$ cat src/rtl/regfile_writeback_arbiter.sv
// Write-side front end of the 16x32 register file: two source FIFOs (ALU, MEM), starvation-bounded
// arbitration, registered write port and per-register pending mask. Optional macro: WB_R0_ZERO_EN.
module regfile_writeback_arbiter #(
  parameter int DEPTH      = 4,
  parameter int STARVE_MAX = 3
) (
  input  logic        clk,
  input  logic        rst,
  input  logic        alu_vld,
  output logic        alu_rdy,
  input  logic [3:0]  alu_dst,
  input  logic [31:0] alu_data,
  input  logic        alu_high,
  input  logic        alu_low,
  input  logic        mem_vld,
  output logic        mem_rdy,
  input  logic [3:0]  mem_dst,
  input  logic [31:0] mem_data,
  output logic        wr,
  output logic [3:0]  wr_dst,
  output logic [31:0] wr_data,
  output logic        high,
  output logic        low,
  output logic [15:0] pending
);

  localparam int AW = $clog2(DEPTH);
  localparam int PW = AW + 1;
  localparam int CW = $clog2(2 * DEPTH + 2);
  localparam int SW = (STARVE_MAX < 1) ? 1 : $clog2(STARVE_MAX + 1);

  typedef struct packed {
    logic [3:0]  dst;
    logic [31:0] data;
    logic        high;
    logic        low;
  } wb_entry_t;

  wb_entry_t       alu_mem_q [DEPTH];
  wb_entry_t       mem_mem_q [DEPTH];
  logic [PW-1:0]   alu_wp_q, alu_rp_q, mem_wp_q, mem_rp_q;
  logic [SW-1:0]   starve_q, starve_d;
  logic [CW-1:0]   cnt_q [16];
  logic [CW-1:0]   cnt_d [16];
  logic [15:0]     pending_q, pending_d;
  wb_entry_t       out_q;
  logic            wr_q;

  logic alu_full, alu_empty, mem_full, mem_empty;
  logic alu_keep, mem_keep, alu_push, mem_push;
  logic mem_grant, alu_grant;
  wb_entry_t alu_head, mem_head;

  assign alu_full  = (alu_wp_q[AW] != alu_rp_q[AW]) && (alu_wp_q[AW-1:0] == alu_rp_q[AW-1:0]);
  assign mem_full  = (mem_wp_q[AW] != mem_rp_q[AW]) && (mem_wp_q[AW-1:0] == mem_rp_q[AW-1:0]);
  assign alu_empty = (alu_wp_q == alu_rp_q);
  assign mem_empty = (mem_wp_q == mem_rp_q);
  assign alu_rdy   = !alu_full;
  assign mem_rdy   = !mem_full;

`ifdef WB_R0_ZERO_EN
  // r0 is hardwired: the handshake completes but the entry is discarded.
  assign alu_keep = (alu_dst != 4'd0);
  assign mem_keep = (mem_dst != 4'd0);
`else
  assign alu_keep = 1'b1;
  assign mem_keep = 1'b1;
`endif

  assign alu_push  = alu_vld && alu_rdy && alu_keep;
  assign mem_push  = mem_vld && mem_rdy && mem_keep;
  assign alu_head  = alu_mem_q[alu_rp_q[AW-1:0]];
  assign mem_head  = mem_mem_q[mem_rp_q[AW-1:0]];
  assign mem_grant = !mem_empty && (alu_empty || (starve_q < SW'(STARVE_MAX)));
  assign alu_grant = !mem_grant && !alu_empty;

  // NOTE: FIFO storage has no reset; only the pointers define which entries are valid.
  always_ff @(posedge clk) begin
    if (alu_push)
      alu_mem_q[alu_wp_q[AW-1:0]] <= '{dst: alu_dst, data: alu_data, high: alu_high,
                                       low: alu_low && !alu_high};
    if (mem_push)
      mem_mem_q[mem_wp_q[AW-1:0]] <= '{dst: mem_dst, data: mem_data, high: 1'b0, low: 1'b0};
  end

  // NOTE: every always_comb output gets a default first so no path leaves it unassigned (no latch).
  always_comb begin
    starve_d = starve_q;
    if (mem_grant)
      starve_d = alu_empty ? '0 : starve_q + SW'(1);
    else if (alu_grant)
      starve_d = '0;
  end

  always_comb begin
    for (int r = 0; r < 16; r++) begin
      cnt_d[r] = cnt_q[r];
      if (alu_push && (alu_dst == 4'(r))) cnt_d[r] = cnt_d[r] + CW'(1);
      if (mem_push && (mem_dst == 4'(r))) cnt_d[r] = cnt_d[r] + CW'(1);
      if (wr_q && (out_q.dst == 4'(r)))   cnt_d[r] = cnt_d[r] - CW'(1);
      pending_d[r] = (cnt_d[r] != '0);
    end
  end

  // NOTE: sequential state uses non-blocking assignments so every register samples pre-edge values.
  always_ff @(posedge clk or posedge rst) begin
    if (rst) begin
      alu_wp_q  <= '0;
      alu_rp_q  <= '0;
      mem_wp_q  <= '0;
      mem_rp_q  <= '0;
      starve_q  <= '0;
      pending_q <= '0;
      wr_q      <= 1'b0;
      out_q     <= '0;
      for (int r = 0; r < 16; r++) cnt_q[r] <= '0;
    end else begin
      if (alu_push)  alu_wp_q <= alu_wp_q + PW'(1);
      if (mem_push)  mem_wp_q <= mem_wp_q + PW'(1);
      if (alu_grant) alu_rp_q <= alu_rp_q + PW'(1);
      if (mem_grant) mem_rp_q <= mem_rp_q + PW'(1);
      starve_q  <= starve_d;
      pending_q <= pending_d;
      wr_q      <= mem_grant || alu_grant;
      if (mem_grant)      out_q <= mem_head;
      else if (alu_grant) out_q <= alu_head;
      for (int r = 0; r < 16; r++) cnt_q[r] <= cnt_d[r];
    end
  end

  assign wr      = wr_q;
  assign wr_dst  = out_q.dst;
  assign wr_data = out_q.data;
  assign high    = out_q.high;
  assign low     = out_q.low;
  assign pending = pending_q;

endmodule

$ cat config.mk
export PLATFORM = asap7
export DESIGN_NAME = regfile_writeback_arbiter
export DESIGN_NICKNAME = d
export VERILOG_FILES = /design/src/rtl/regfile_writeback_arbiter.sv
export SDC_FILE = /design/constraint.sdc
export NUM_CORES = 1
export LEC_CHECK = 0
export ABC_CLOCK_PERIOD_IN_PS = 945
export BUFFER_PORTS_ARGS = -buffer_cell BUFx2_ASAP7_75t_R
export CELL_PAD_IN_SITES_DETAIL_PLACEMENT = 1
export CELL_PAD_IN_SITES_GLOBAL_PLACEMENT = 1
export CORE_ASPECT_RATIO = 1.4
export CORE_MARGIN = 1
export CORE_UTILIZATION = 50
export CORNER = WC
export DETAILED_ROUTE_END_ITERATION = 7
export HOLD_SLACK_MARGIN = 2.0
export PLACE_DENSITY_LB_ADDON = 0.1
export SYNTH_ARGS = -nofsm -noshare
export SYNTH_HDL_FRONTEND = slang
export SYNTH_SLANG_ARGS = --single-unit
$ cat constraint.sdc
# times in ps, capacitances in fF
create_clock -name clk -period 945 [get_ports clk]
set_input_delay 236.25 -clock clk [delete_from_list [all_inputs] [get_ports clk]]
set_output_delay 236.25 -clock clk [all_outputs]
set_load 2 [all_outputs]
Yosys cells after proc, flatten, opt, wreduce, memory -nomap -nowiden. Memory sizes are Yosys's and may differ from the RTL's. Index checks and enable logic that the tools add are counted.

$add $sub $neg: 53. $lt $le $gt $ge: 1. Equal/unequal tests: 51. Muxes and demuxes: 57. Reductions and logical operators: 83.

Operators with widths (count): $mux 4 (48); $add 4x1->4 const B (32); $eq 4x4->1 const B (24); $mux 38 (2); $reduce_bool 4->1 (16); $sub 4x1->4 const B (16); $logic_and 1x1->1 (55); $eq 4x3->1 const B (12); $eq 4x2->1 const B (6); $add 3x1->3 const B (4); $eq 4x1->1 const B (3); $logic_not 4->1 (3); $eq 3x3->1 (2); $logic_not 1->1 (6); $mux 2 (3); $eq 2x2->1 (2); $mux 1 (4); $add 2x1->2 const B (1); $logic_or 1x1->1 (2); $lt 2x2->1 const B (1); $ne 1x1->1 (2); $reduce_bool 2->1 (1).

Bits in registers: 133. RAM bits: 296. Input port bits: 78. Output and inout bits: 57. Memories kept: 2.

Memories: alu_mem_q (depth 4, bits a word 38, read ports 1, clocked after memory_dff 0, write ports 1, line 39) `wb_entry_t alu_mem_q [DEPTH];`; mem_mem_q (depth 4, bits a word 36, read ports 1, clocked after memory_dff 0, write ports 1, line 40) `wb_entry_t mem_mem_q [DEPTH];`.

Logic depth before layout (Yosys ltp). Gate-level depths: netlist of run 1.

Word-level depth: 11. Mapped depth: 12. Depth with buffers taken out: 9.

Worst setup path after synthesis of run 1. OpenSTA, ideal clock, no wires.

Path kind: input-to-reg. From: input port mem_dst[3]. To: register pending_q[6], in the netlist pending[6]. Data arrival time: 685.8 ps. Data required time: 911.7 ps. Slack: 226.0 ps. Stages: 11. Path through: BUFx2 INVx1 AND2x2 AND4x1 BUFx3 XOR2x2 AO222x2 XOR2x2 NAND3x1 AO32x1 BUFx2.

Word-level cells in the longest chain between the ends: 6.

RTL lines: start: declaration (line 17) `input logic [3:0] mem_dst,`; $eq 4x3->1 (*) (line 99) `if (mem_push && (mem_dst == 4'(r))) cnt_d[r] = cnt_d[r] + CW'(1);`; $logic_and 1x1->1 (*) (line 99); $mux 4 (*) (line 99); $sub 4x1->4 (line 100) `if (wr_q && (out_q.dst == 4'(r))) cnt_d[r] = cnt_d[r] - CW'(1);`; $mux 4 (*) (line 100); $reduce_bool 4->1 (*) (line 101) `pending_d[r] = (cnt_d[r] != '0);`; net pending_d[6] (line 45) `logic [15:0] pending_q, pending_d;`; end signal: assignment (line 123) `pending_q <= pending_d;`; end: declaration (line 45).

The timed path passes the listed nets; every way through them passes the cells marked *. A chain may end at the register's enable or synchronous reset.

Worst setup path after layout of run 1.
From: register alu_wp_q[0]. To: output port alu_rdy.

Word-level cells in the longest chain between the ends: 3.

RTL lines: start: declaration (line 41) `logic [PW-1:0] alu_wp_q, alu_rp_q, mem_wp_q, mem_rp_q;`; start signal: assignment (line 118) `if (alu_push) alu_wp_q <= alu_wp_q + PW'(1);`; $eq 2x2->1 (line 54) `assign alu_full = (alu_wp_q[AW] != alu_rp_q[AW]) && (alu_wp_q[AW-1:0] == alu_rp_q[AW-1:0]);`; $logic_and 1x1->1 (line 54); $logic_not 1->1 (line 58) `assign alu_rdy = !alu_full;`; end: declaration (line 10) `output logic alu_rdy,`.

No other way between the ends.

==> results of run 1 <==
logic make-up (layout without fill, tap and decap cells):
kind of cell	Yosys count	count (layout)	share of synthesized area, %
other	1	133	0.0130
DFF	429	429	40.6
AOI/OAI and AO/OA	702	702	20.8
and+or+nand+nor	894	894	24.0
buffers and inverters	456	484	7.57
adders and majority gates	4	4	0.156
xor gates and xnor gates	143	143	6.82
registers in the layout, summed over array words and instances (netlist names), 2 cells and up:
register	flops
alu_mem_q	152
mem_mem_q	144
cnt_q	64
wr_data	32
pending	16
wr_dst	4
alu_rp_q	3
alu_wp_q	3
mem_rp_q	3
mem_wp_q	3
starve_q	2
through the flow:
stage	worst slack, ps	instance area (µm²)	cells
after floorplan	76.0	343	2761
after global placement	168	348	2971
after detailed placement	152	348	2971
after CTS	170	359	3015
after global routing	149	359	3015
final	166	359	3015
routing by layer:
layer  GRT usage, %  up-vias  wire (µm)
M1                -     8806          -
M2             22.6    12486       2580
M3             26.5      718       4130
M4             2.07      110        449
M5             2.03        0        185
M6                0        0          0
M7                0        -          0
worst max-delay path: stages (launching register included):
cell	delay, ps
DFFASRHQNx1_ASAP7_75t_R	128
XNOR2x2_ASAP7_75t_R	64
AND3x1_ASAP7_75t_R	112
INVx2_ASAP7_75t_R	49
BUFx2_ASAP7_75t_R	47
cell type report:
class | count | area (µm²)
Fill cell | 4619 | 308
Multi-Input combinational cell | 1743 | 175
Sequential cell | 429 | 137
Inverter | 282 | 12.5
Timing Repair Buffer | 158 | 12.3
Clock buffer | 40 | 10.1
Tap cell | 226 | 6.59
Tie cell | 133 | 5.82
Clock inverter | 4 | 0.583
final timing paths:
check                              end  cells after the start   startpoint
hold / removal             starve_q[0]                      1  starve_q[0]
min in group asynchronous    cnt_q[58]                      2          rst
setup / recovery               alu_rdy                      4  alu_wp_q[0]
hold reg to reg            starve_q[0]                      1  starve_q[0]
max in group asynchronous  wr_data[18]                      3          rst
setup reg to reg              cnt_q[7]                      9  alu_wp_q[0]
power by group through the flow:
| stage | combinational, mW | clock [mW] | sequential, mW |
|---|---|---|---|
| after global placement | 1.33 | 0 | 1.00 |
| after floorplan | 1.20 | 0 | 0.980 |
| after CTS | 1.36 | 0.329 | 0.997 |
| final | 1.35 | 0.325 | 0.996 |
| after detailed placement | 1.35 | 0 | 1.01 |
| after global routing | 1.42 | 0.342 | 1.01 |
layout by cell type (no fill, tap or decap), types with 6 or more instances in the layout:
cell type                synthesis  final
AO21x1_ASAP7_75t_R             449    449
NOR2x1_ASAP7_75t_R             422    422
DFFHQNx1_ASAP7_75t_R           296    296
INVx1_ASAP7_75t_R              280    278
NAND2x1_ASAP7_75t_R            157    157
BUFx2_ASAP7_75t_R              161    146
DFFASRHQNx1_ASAP7_75t_R        133    133
TIEHIx1_ASAP7_75t_R              1    133
OA211x2_ASAP7_75t_R            124    124
XNOR2x2_ASAP7_75t_R            108    108
OR3x1_ASAP7_75t_R               99     99
OA21x2_ASAP7_75t_R              60     60
AND3x1_ASAP7_75t_R              53     53
AND2x2_ASAP7_75t_R              49     49
XOR2x2_ASAP7_75t_R              32     32
OR4x1_ASAP7_75t_R               32     32
OR2x2_ASAP7_75t_R               28     28
BUFx16f_ASAP7_75t_R              0     22
AND4x1_ASAP7_75t_R              21     21
OAI21x1_ASAP7_75t_R             15     15
BUFx5_ASAP7_75t_R                0     11
AO22x1_ASAP7_75t_R               9      9
NOR3x1_ASAP7_75t_R               9      9
NAND3x1_ASAP7_75t_R              8      8
AOI21x1_ASAP7_75t_R              8      8
AO31x2_ASAP7_75t_R               8      8
AND5x1_ASAP7_75t_R               8      8
AO32x1_ASAP7_75t_R               8      8
OA31x2_ASAP7_75t_R               7      7
OR5x1_ASAP7_75t_R                7      7
AO221x1_ASAP7_75t_R              6      6
==> reports/summary.txt, run 1 <==
STATUS
-------------------------------------------------------------------------------------
Result of the run                                                        finished clean

CLOCK NETWORK
-------------------------------------------------------------------------------------
Num CTS Buffers                                                                    25
CTS H-tree lvls                                                                     1
Maximum buffer depth of the clock tree                                              3
Number of buffers inserted by post-CTS setup repair                                 0
CTS hold repair buffers                                                             0
Clock root cell                                                          BUFx8_ASAP7_75t_R
Clock-pin slew of the registers on the worst-case setup and hold paths          26 ps
Latest clock arrival within the worst-skew pair                                139 ps
Clock tree from TritonCTS                                                       built
Clock sink count                                                                  429
Cells resized by post-CTS repair                                                    0

TIMING
-------------------------------------------------------------------------------------
Count of endpoints failing setup in the final report                                0
Hold slack final                                                              97.2 ps
Fin Clk Skew                                                                  14.9 ps
Slew headroom                                                                   10.8%
Number of slew-limit violations in the final report                                 0
Setup Total Neg Slack                                                            0 ps
Maximum clock rate                                                           1.28 GHz
Crit path time final                                                           779 ps
RSZ-0062 raised after global routing                                               no
Slew at the pin with the worst max-slew slack                                  286 ps
Count of final hold-check violations                                                0
Period utilisation layout                                                       82.4%

PLACE
-------------------------------------------------------------------------------------
Number of I/O port buffers                                                        134
Routability Congestion                                                          0.603
Half-perimeter wire length of the detailed placement result                   5.27 mm

LOGIC SYNTHESIS
-------------------------------------------------------------------------------------
Synth top cells by count                                                 AO21x1_ASAP7_75t_R, NOR2x1_ASAP7_75t_R, DFFHQNx1_ASAP7_75t_R
Synth area leader                                                        DFFHQNx1_ASAP7_75t_R
Per-instance average area after synthesis                                   0.128 µm²
Most frequently used cell type in the post-synthesis netlist             AO21x1_ASAP7_75t_R
YS warnings                                                                         1
Largest cells by area after synthesis                                    DFFHQNx1_ASAP7_75t_R, DFFASRHQNx1_ASAP7_75t_R, AO21x1_ASAP7_75t_R
Predominant post-synthesis flop cell                                     DFFHQNx1_ASAP7_75t_R
Post-Syn Area                                                                 337 µm²
Area fraction of the dominant cell type after synthesis                         25.6%
Sequential share of the synthesized area                                        40.6%
Share of flip-flops with an asynchronous set or reset after synthesis           31.0%
Yosys reg bits                                                                    429
Cell variety after synth                                                           40
Cell count after synthesis                                                       2629

DETAILED ROUTING
-------------------------------------------------------------------------------------
Remaining number of nets flagged by the antenna check after routing                 0
Final routed wire length divided by cell count                                2.43 µm
First-pass detailed-route iteration total                                           4
Initial drt markers                                                               523
Avg Vias per Cell                                                                7.34
Routed Wire Length                                                            7.34 mm
Overall via count from detail_route                                             22120
Number of design rule violations left after detail routing                          0

CELLS AND AREA
-------------------------------------------------------------------------------------
Fraction of layout instances using a drive strength above 1                     22.5%
Synthesis-to-finish area growth                                                 6.62%
ANT cells                                                                           0
Layout net count                                                                 2850
Final standard cell utilization of the core                                     53.8%

PWR
-------------------------------------------------------------------------------------
Leakage power                                                                 3710 nW
Logic pwr share                                                                 50.6%
Cell Int Power                                                                1.70 mW
Net switching power                                                          0.970 mW
Proportion of power drawn by the clock network                                  12.2%
Sequential power share                                                          37.3%
Power density cells                                                       7430 nW/µm²
Total chip power                                                              2.67 mW
Worst vdd rail ir drop                                                        3.29 mV
Switching power as a share of total power                                       36.3%

JOB
-------------------------------------------------------------------------------------
Number of maximum-capacitance violations                                            0

GLOBAL ROUTE
-------------------------------------------------------------------------------------
Global-route wire length before repair                                        11.3 mm
Via count of the first global-routing pass                                      21669
Maximum number of pins on one net before global-route repair                       88
Global router's overall resource usage                                          11.1%
GR Overflow Total                                                                   0

MIN PATH
-------------------------------------------------------------------------------------
Hold WC Path Type                                                          reg -> reg

WORST SETUP PATH
-------------------------------------------------------------------------------------
Startpoint type of the worst setup path                                          flop
Setup CP Type                                                              reg -> out
Critical path endpoint category                                          primary output
Required time worst endpoint                                                   709 ps
Crit path max fanout                                                               14
Worst setup slack for register-to-register paths                               216 ps
Crit path DAT                                                                  543 ps

DIE
-------------------------------------------------------------------------------------
Total die area                                                                783 µm²
Initial Utilization                                                             50.5%
Number of standard-cell rows in the floorplan                                     113
X dimension of the die                                                        23.9 µm
Number of placed I/O pins                                                         135
Vertical extent of the die                                                    32.7 µm
Core footprint                                                                667 µm²

Note: power is estimated with default switching activity, not from simulation.
==> run 2, diff against run 1 <==
Settings changed: ABC_AREA set to 1, ABC_CLOCK_PERIOD_IN_PS 945 to 720.
Clock period 945 ps to 720 ps, I/O delays scaled along.
==> reports/summary.txt, run 2 <==
WORST SETUP PATH
-------------------------------------------------------------------------------------
Number of cell instances on the worst register-to-register path                    11   was 9
Startpoint type of the worst setup path                                          flop   unchanged
Family of cells with the greatest summed delay on the critical path      XOR/XNOR gates   was flip-flops
Most frequent cell on the critical path                                  NAND2x1_ASAP7_75t_R
Worst R2R End                                                              pending[7]   was cnt_q[7]
Worst setup slack for register-to-register paths                                42 ps   was 216 ps
Crit path DAT                                                                  778 ps   was 543 ps
Crit path max fanout                                                               13   was 14
Required time worst endpoint                                                   820 ps   was 709 ps
Longest individual stage delay on the worst path                               121 ps   was 128 ps
Count of buffering cells on the critical path with inverters included               1   was 2
Critical Path Slowest Stage Cell                                         DFFASRHQNx1_ASAP7_75t_R   unchanged
Reg2Reg Launch Point                                                      alu_wp_q[1]   was alu_wp_q[0]
Worst setup path start                                                    alu_wp_q[1]   was alu_wp_q[0]
Sequence of cells on the critical path                                   XNOR2x2, NAND2x1, OAI21x1, BUFx2, OAI21x1, NAND3x2, XNOR2x2, NAND2x1, NOR2x1, XNOR2x1, NAND2x1   was XNOR2x2, AND3x1, INVx2, BUFx2
Setup CP Type                                                              reg -> reg   was reg -> out
Critical path endpoint category                                                  flop   was primary output

PWR
-------------------------------------------------------------------------------------
Switching power as a share of total power                                       37.3%   was 36.3%
Logic pwr share                                                                 50.3%   was 50.6%
Proportion of power drawn by the clock network                                  12.8%   was 12.2%
Cell Int Power                                                                2.15 mW   was 1.70 mW
Power density cells                                                       9920 nW/µm²   was 7430 nW/µm²
Sequential power share                                                          36.9%   was 37.3%
Total chip power                                                              3.43 mW   was 2.67 mW
Leakage power                                                                 3430 nW   was 3710 nW
Net switching power                                                           1.28 mW   was 0.970 mW
Worst vdd rail ir drop                                                        3.80 mV   was 3.29 mV

LOGIC SYNTHESIS
-------------------------------------------------------------------------------------
Synth top cells by count                                                 AO21x1_ASAP7_75t_R, NOR2x1_ASAP7_75t_R, INVx1_ASAP7_75t_R   was AO21x1_ASAP7_75t_R, NOR2x1_ASAP7_75t_R, DFFHQNx1_ASAP7_75t_R
Yosys reg bits                                                                    429   unchanged
Largest cells by area after synthesis                                    DFFHQNx1_ASAP7_75t_R, DFFASRHQNx1_ASAP7_75t_R, AO21x1_ASAP7_75t_R   unchanged
Synth area leader                                                        DFFHQNx1_ASAP7_75t_R   unchanged
YS warnings                                                                         1   unchanged
Per-instance average area after synthesis                                   0.133 µm²   was 0.128 µm²
Post-Syn Area                                                                 318 µm²   was 337 µm²
Cell count after synthesis                                                       2380   was 2629
Most frequently used cell type in the post-synthesis netlist             AO21x1_ASAP7_75t_R   unchanged
Cell variety after synth                                                           33   was 40
Area fraction of the dominant cell type after synthesis                         27.2%   was 25.6%
Predominant post-synthesis flop cell                                     DFFHQNx1_ASAP7_75t_R   unchanged
Sequential share of the synthesized area                                        43.0%   was 40.6%
Share of flip-flops with an asynchronous set or reset after synthesis           31.0%   unchanged

DIE
-------------------------------------------------------------------------------------
Number of standard-cell rows in the floorplan                                     110   was 113
Vertical extent of the die                                                    31.8 µm   was 32.7 µm
Number of placed I/O pins                                                         135   unchanged
Total die area                                                                742 µm²   was 783 µm²
X dimension of the die                                                        23.3 µm   was 23.9 µm
Initial Utilization                                                             50.3%   was 50.5%
Core footprint                                                                632 µm²   was 667 µm²

PLACE
-------------------------------------------------------------------------------------
Post-place instance area                                                      335 µm²   was 348 µm²
Half-perimeter wire length of the detailed placement result                   4.95 mm   was 5.27 mm
Number of I/O port buffers                                                        134   unchanged
Instance count after placement with tap cells included                           2787   was 2971
Pre-CTS WS                                                                    19.5 ps   was 152 ps
Routability Congestion                                                          0.593   was 0.603

CELLS AND AREA
-------------------------------------------------------------------------------------
Final standard cell utilization of the core                                     54.7%   was 53.8%
Commonest non-fill, non-tap cells in the layout                          AO21x1_ASAP7_75t_R, NOR2x1_ASAP7_75t_R, INVx1_ASAP7_75t_R, DFFHQNx1_ASAP7_75t_R, BUFx2_ASAP7_75t_R   was AO21x1_ASAP7_75t_R, NOR2x1_ASAP7_75t_R, DFFHQNx1_ASAP7_75t_R, INVx1_ASAP7_75t_R, NAND2x1_ASAP7_75t_R
Synthesis-to-finish area growth                                                 8.85%   was 6.62%
ANT cells                                                                           0   unchanged
Flip-flop count of the largest register after layout                              152   unchanged
Leading cell type in the layout, fill and taps excluded                  AO21x1_ASAP7_75t_R   unchanged
Layout Cell Area excl Fill                                                    346 µm²   was 359 µm²
Final standard cell count with taps included and fillers excluded                2831   was 3015
Fraction of layout instances using a drive strength above 1                     18.9%   was 22.5%
Layout net count                                                                 2671   was 2850

TIMING
-------------------------------------------------------------------------------------
Count of endpoints failing setup in the final report                                0   unchanged
Setup Total Neg Slack                                                            0 ps   unchanged
RSZ-0062 raised after global routing                                               no   unchanged
Period utilisation layout                                                       94.2%
Fin Clk Skew                                                                  17.0 ps   was 14.9 ps
Post-route worst setup slack                                                  42.0 ps   was 166 ps
Maximum clock rate                                                           1.47 GHz
Hold slack final                                                              65.2 ps   was 97.2 ps
Count of final hold-check violations                                                0   unchanged
Slew at the pin with the worst max-slew slack                                  275 ps   was 286 ps
Number of slew-limit violations in the final report                                 0   unchanged
Slew headroom                                                                   13.9%   was 10.8%
Crit path time final                                                           678 ps

DETAILED ROUTING
-------------------------------------------------------------------------------------
Remaining number of nets flagged by the antenna check after routing                 0   unchanged
Overall via count from detail_route                                             20087   was 22120
Avg Vias per Cell                                                                7.10   was 7.34
Number of design rule violations left after detail routing                          0   unchanged
Routed Wire Length                                                            6.84 mm   was 7.34 mm
Initial drt markers                                                               467   was 523
First-pass detailed-route iteration total                                           4   unchanged
Final routed wire length divided by cell count                                2.42 µm   was 2.43 µm

CLOCK NETWORK
-------------------------------------------------------------------------------------
Clock-pin slew of the registers on the worst-case setup and hold paths          31 ps   was 26 ps
Cells resized by post-CTS repair                                                    0   unchanged
Maximum buffer depth of the clock tree                                              3   unchanged
Number of buffers inserted by post-CTS setup repair                                 0   unchanged
CTS H-tree lvls                                                                     1   unchanged
Latest clock arrival within the worst-skew pair                                140 ps   was 139 ps
Clock root cell                                                          BUFx8_ASAP7_75t_R   unchanged
Clock tree from TritonCTS                                                       built   unchanged
Num CTS Buffers                                                                    24   was 25
CTS hold repair buffers                                                             0   unchanged
Clock sink count                                                                  429   unchanged

GLOBAL ROUTE
-------------------------------------------------------------------------------------
GR Overflow Total                                                                   0   unchanged
Maximum number of pins on one net before global-route repair                       74   was 88
Via count of the first global-routing pass                                      19995   was 21669
Global-route wire length before repair                                        10.6 mm   was 11.3 mm
Global router's overall resource usage                                          11.1%   about the same

MIN PATH
-------------------------------------------------------------------------------------
Hold WC Path Type                                                         in -> async   was reg -> reg

JOB
-------------------------------------------------------------------------------------
Number of maximum-capacitance violations                                            0   unchanged

STATUS
-------------------------------------------------------------------------------------
Result of the run                                                        finished clean   unchanged

## run 2: changes by cell type after synthesis, moves of 33 or more
cell	change
XNOR2x2_ASAP7_75t_R	-53
OA211x2_ASAP7_75t_R	-97
AOI21x1_ASAP7_75t_R	+71
AOI22x1_ASAP7_75t_R	+33
BUFx2_ASAP7_75t_R	-39
OR3x1_ASAP7_75t_R	-70
XOR2x2_ASAP7_75t_R	+86
OA21x2_ASAP7_75t_R	-57
NAND2x1_ASAP7_75t_R	-45
## run 2: cell type report
type / instances / area (µm²)
fillers: 4291 / 286
multi-input cells: 1512 / 157
flip-flops and latches: 429 / 137
repair buffers: 188 / 14.8
inverters: 305 / 13.6
clock buffers: 39 / 10.5
well taps: 220 / 6.42
tie cells: 133 / 5.82
clock inverters: 5 / 0.467
## run 2: worst max path at each step
stage                   to  slack [ps]  cells after the start
2_1_floorplan   pending[3]          78                     12
3_3_place_gp   pending[11]          35                     12
3_5_place_dp   pending[11]          19                     12
4_1_cts         pending[7]          42                     11
5_1_grt         pending[7]          17                     11
6_report        pending[7]          42                     11
## run 2: power groups by stage
stage,Sequential [mW],Clock (mW),Combinational [mW]
floorplan,1.25,0,1.50
global placement,1.28,0,1.71
detailed placement,1.28,0,1.73
CTS,1.27,0.445,1.74
global route,1.28,0.459,1.82
finish,1.26,0.439,1.73
## run 2: cells by family (layout without fill, tap and decap cells)
logic type      after synthesis  count (layout)  share of synthesized area (%)
simple gates                664             664                           19.4
flops                       429             429                           43.0
xor+xnor                    176             176                           8.90
compound gates              672             672                           21.3
buf+inv                     438             537                           7.37
other cells                   1             133                         0.0138
## run 2: layer usage
| layer | wire length (µm) | track usage (%) | up-vias |
|---|---|---|---|
| M1 | - | - | 7952 |
| M2 | 2440 | 23.2 | 11328 |
| M3 | 3820 | 26.6 | 706 |
| M4 | 432 | 1.71 | 101 |
| M5 | 148 | 1.81 | 0 |
| M6 | 0 | 0 | 0 |
| M7 | 0 | 0 | - |
==> run 3, diff against run 2 <==
Settings changed: PLACE_DENSITY set to 0.79, PLACE_DENSITY_LB_ADDON 0.1 to unset.
==> reports/summary.txt, run 3 (same netlist as run 2, synthesis figures left out) <==
PWR
-------------------------------------------------------------------------------------
Worst vdd rail ir drop                                                        4.45 mV   was 3.80 mV
Leakage power                                                                 3400 nW   was 3430 nW
Power density cells                                                       9860 nW/µm²   was 9920 nW/µm²

TIMING
-------------------------------------------------------------------------------------
Fin Clk Skew                                                                  16.6 ps   was 17.0 ps
Slew at the pin with the worst max-slew slack                                  259 ps   was 275 ps
Count of endpoints failing setup in the final report                                0   unchanged
RSZ-0062 raised after global routing                                               no   unchanged
Period utilisation layout                                                       96.0%   was 94.2%
Number of slew-limit violations in the final report                                 0   unchanged
Setup Total Neg Slack                                                            0 ps   unchanged
Count of final hold-check violations                                                0   unchanged
Crit path time final                                                           692 ps   was 678 ps
Slew headroom                                                                   19.1%   was 13.9%
Hold slack final                                                              78.2 ps   was 65.2 ps
Maximum clock rate                                                           1.45 GHz   was 1.47 GHz

PLACE
-------------------------------------------------------------------------------------
Number of I/O port buffers                                                        134   unchanged
Routability Congestion                                                          0.587   was 0.593
Half-perimeter wire length of the detailed placement result                   4.93 mm   was 4.95 mm

WORST SETUP PATH
-------------------------------------------------------------------------------------
Startpoint type of the worst setup path                                          flop   unchanged
Family of cells with the greatest summed delay on the critical path      XOR/XNOR gates   unchanged
Required time worst endpoint                                                   819 ps   was 820 ps
Crit path DAT                                                                  791 ps   was 778 ps
Count of buffering cells on the critical path with inverters included               1   unchanged
Reg2Reg Launch Point                                                      alu_wp_q[1]   unchanged
Sequence of cells on the critical path                                   XOR2x2, NOR2x1, AOI21x1, BUFx3, NAND3x1, XOR2x2, NAND2x2, NAND2x1, NAND2x1, NAND2x1, XOR2x2, NAND2x2   was XNOR2x2, NAND2x1, OAI21x1, BUFx2, OAI21x1, NAND3x2, XNOR2x2, NAND2x1, NOR2x1, XNOR2x1, NAND2x1
Worst setup path start                                                    alu_wp_q[1]   unchanged
Critical path endpoint category                                                  flop   unchanged
Setup CP Type                                                              reg -> reg   unchanged
Critical Path Slowest Stage Cell                                         DFFASRHQNx1_ASAP7_75t_R   unchanged
Crit path max fanout                                                               14   was 13
Longest individual stage delay on the worst path                               121 ps   about the same

DETAILED ROUTING
-------------------------------------------------------------------------------------
Overall via count from detail_route                                             20252   was 20087
Remaining number of nets flagged by the antenna check after routing                 0   unchanged
Avg Vias per Cell                                                                7.17   was 7.10
First-pass detailed-route iteration total                                           4   unchanged
Final routed wire length divided by cell count                                2.40 µm   was 2.42 µm
Routed Wire Length                                                            6.80 mm   was 6.84 mm
Number of design rule violations left after detail routing                          0   unchanged
Initial drt markers                                                               432   was 467

CELLS AND AREA
-------------------------------------------------------------------------------------
Commonest non-fill, non-tap cells in the layout                          AO21x1_ASAP7_75t_R, NOR2x1_ASAP7_75t_R, INVx1_ASAP7_75t_R, DFFHQNx1_ASAP7_75t_R, BUFx2_ASAP7_75t_R   unchanged
ANT cells                                                                           0   unchanged
Fill cell count                                                                  4333   was 4291
Flip-flop count of the largest register after layout                              152   unchanged
Layout net count                                                                 2666   was 2671
Fraction of layout instances using a drive strength above 1                     18.7%   was 18.9%
Synthesis-to-finish area growth                                                 8.33%   was 8.85%
Leading cell type in the layout, fill and taps excluded                  AO21x1_ASAP7_75t_R   unchanged

CLOCK NETWORK
-------------------------------------------------------------------------------------
Number of buffers inserted by post-CTS setup repair                                 0   unchanged
Clock root cell                                                          BUFx8_ASAP7_75t_R   unchanged
Clock sink count                                                                  429   unchanged
Clock-pin slew of the registers on the worst-case setup and hold paths          27 ps   was 31 ps
Latest clock arrival within the worst-skew pair                                140 ps   about the same
CTS hold repair buffers                                                             0   unchanged
Num CTS Buffers                                                                    24   unchanged
Cells resized by post-CTS repair                                                    0   unchanged
CTS H-tree lvls                                                                     1   unchanged
Clock tree from TritonCTS                                                       built   unchanged
Maximum buffer depth of the clock tree                                              3   unchanged

DIE
-------------------------------------------------------------------------------------
Number of placed I/O pins                                                         135   unchanged
Initial Utilization                                                             50.3%   unchanged
Core footprint                                                                632 µm²   unchanged
X dimension of the die                                                        23.3 µm   unchanged
Total die area                                                                742 µm²   unchanged
Number of standard-cell rows in the floorplan                                     110   unchanged
Vertical extent of the die                                                    31.8 µm   unchanged

GLOBAL ROUTE
-------------------------------------------------------------------------------------
Maximum number of pins on one net before global-route repair                       74   unchanged
GR Overflow Total                                                                   0   unchanged
Global router's overall resource usage                                          11.0%   was 11.1%
Global-route wire length before repair                                        10.5 mm   was 10.6 mm
Via count of the first global-routing pass                                      19982   was 19995

STATUS
-------------------------------------------------------------------------------------
Result of the run                                                        finished clean   unchanged

MIN PATH
-------------------------------------------------------------------------------------
Hold WC Path Type                                                           in -> reg   was in -> async
Launch instance of the worst min-delay path                               mem_data[9]

JOB
-------------------------------------------------------------------------------------
Number of maximum-capacitance violations                                            0   unchanged

[run 3: where the power goes]
part / switching, mW / internal, mW
Combinational: 0.887 / 0.837
Clock: 0.193 / 0.208
Sequential: 0.195 / 1.07
[run 3: worst paths after layout]
check / to / slack (ps) / depth (start not counted)
min in group asynchronous: pending[9] / 80 / 2
max: pending[6] / 28 / 12
min: mem_mem_q[1][9] / 78 / 2
max reg2reg: pending[6] / 28 / 12
min reg2reg: wr_data[0] / 84 / 1
max in group asynchronous: wr_data[10] / 460 / 3
[run 3: per-layer routing]
metal | vias up | global-route usage (%) | wire (µm)
M1 | 7943 | - | -
M2 | 11451 | 23.1 | 2410
M3 | 743 | 26.0 | 3800
M4 | 113 | 1.84 | 437
M5 | 2 | 1.73 | 142
M6 | 0 | 0 | 0
M7 | - | 0 | 0
[run 3: metrics by stage]
stage / cell area (µm²) / setup slack [ps] / std cells / total power [mW] / util [%]
2_1_floorplan: 323 / 77.5 / 2512 / 2.75 / -
3_3_place_gp: 334 / 39.7 / 2782 / 2.97 / 52.9
3_5_place_dp: 334 / 25.3 / 2782 / 3.01 / 52.9
4_1_cts: 344 / 29.8 / 2826 / 3.41 / 54.5
5_1_grt: 344 / 6.98 / 2826 / 3.52 / 54.5
6_report: 344 / 28.5 / 2826 / 3.39 / 54.5
[run 3: cell type report]
cell class                      count  area, µm²  share of cell area [%]
Multi-Input combinational cell   1512        157                    45.8
Sequential cell                   429        137                    39.7
Timing Repair Buffer              183       14.4                    4.19
Inverter                          305       13.5                    3.94
Clock buffer                       35       8.98                    2.61
Tap cell                          220       6.42                    1.86
Tie cell                          133       5.82                    1.69
Clock inverter                      9      0.714                   0.208
[run 3: worst reg2reg max path, delay by kind of cell, from the launching register on]
kind                   cells  stage delay (ps)
flip-flops                 1              121
AND/OR/NAND/NOR            7              185
XOR/XNOR                   3              190
buffers and inverters      1               81
AO/OA/AOI/OAI              1               75
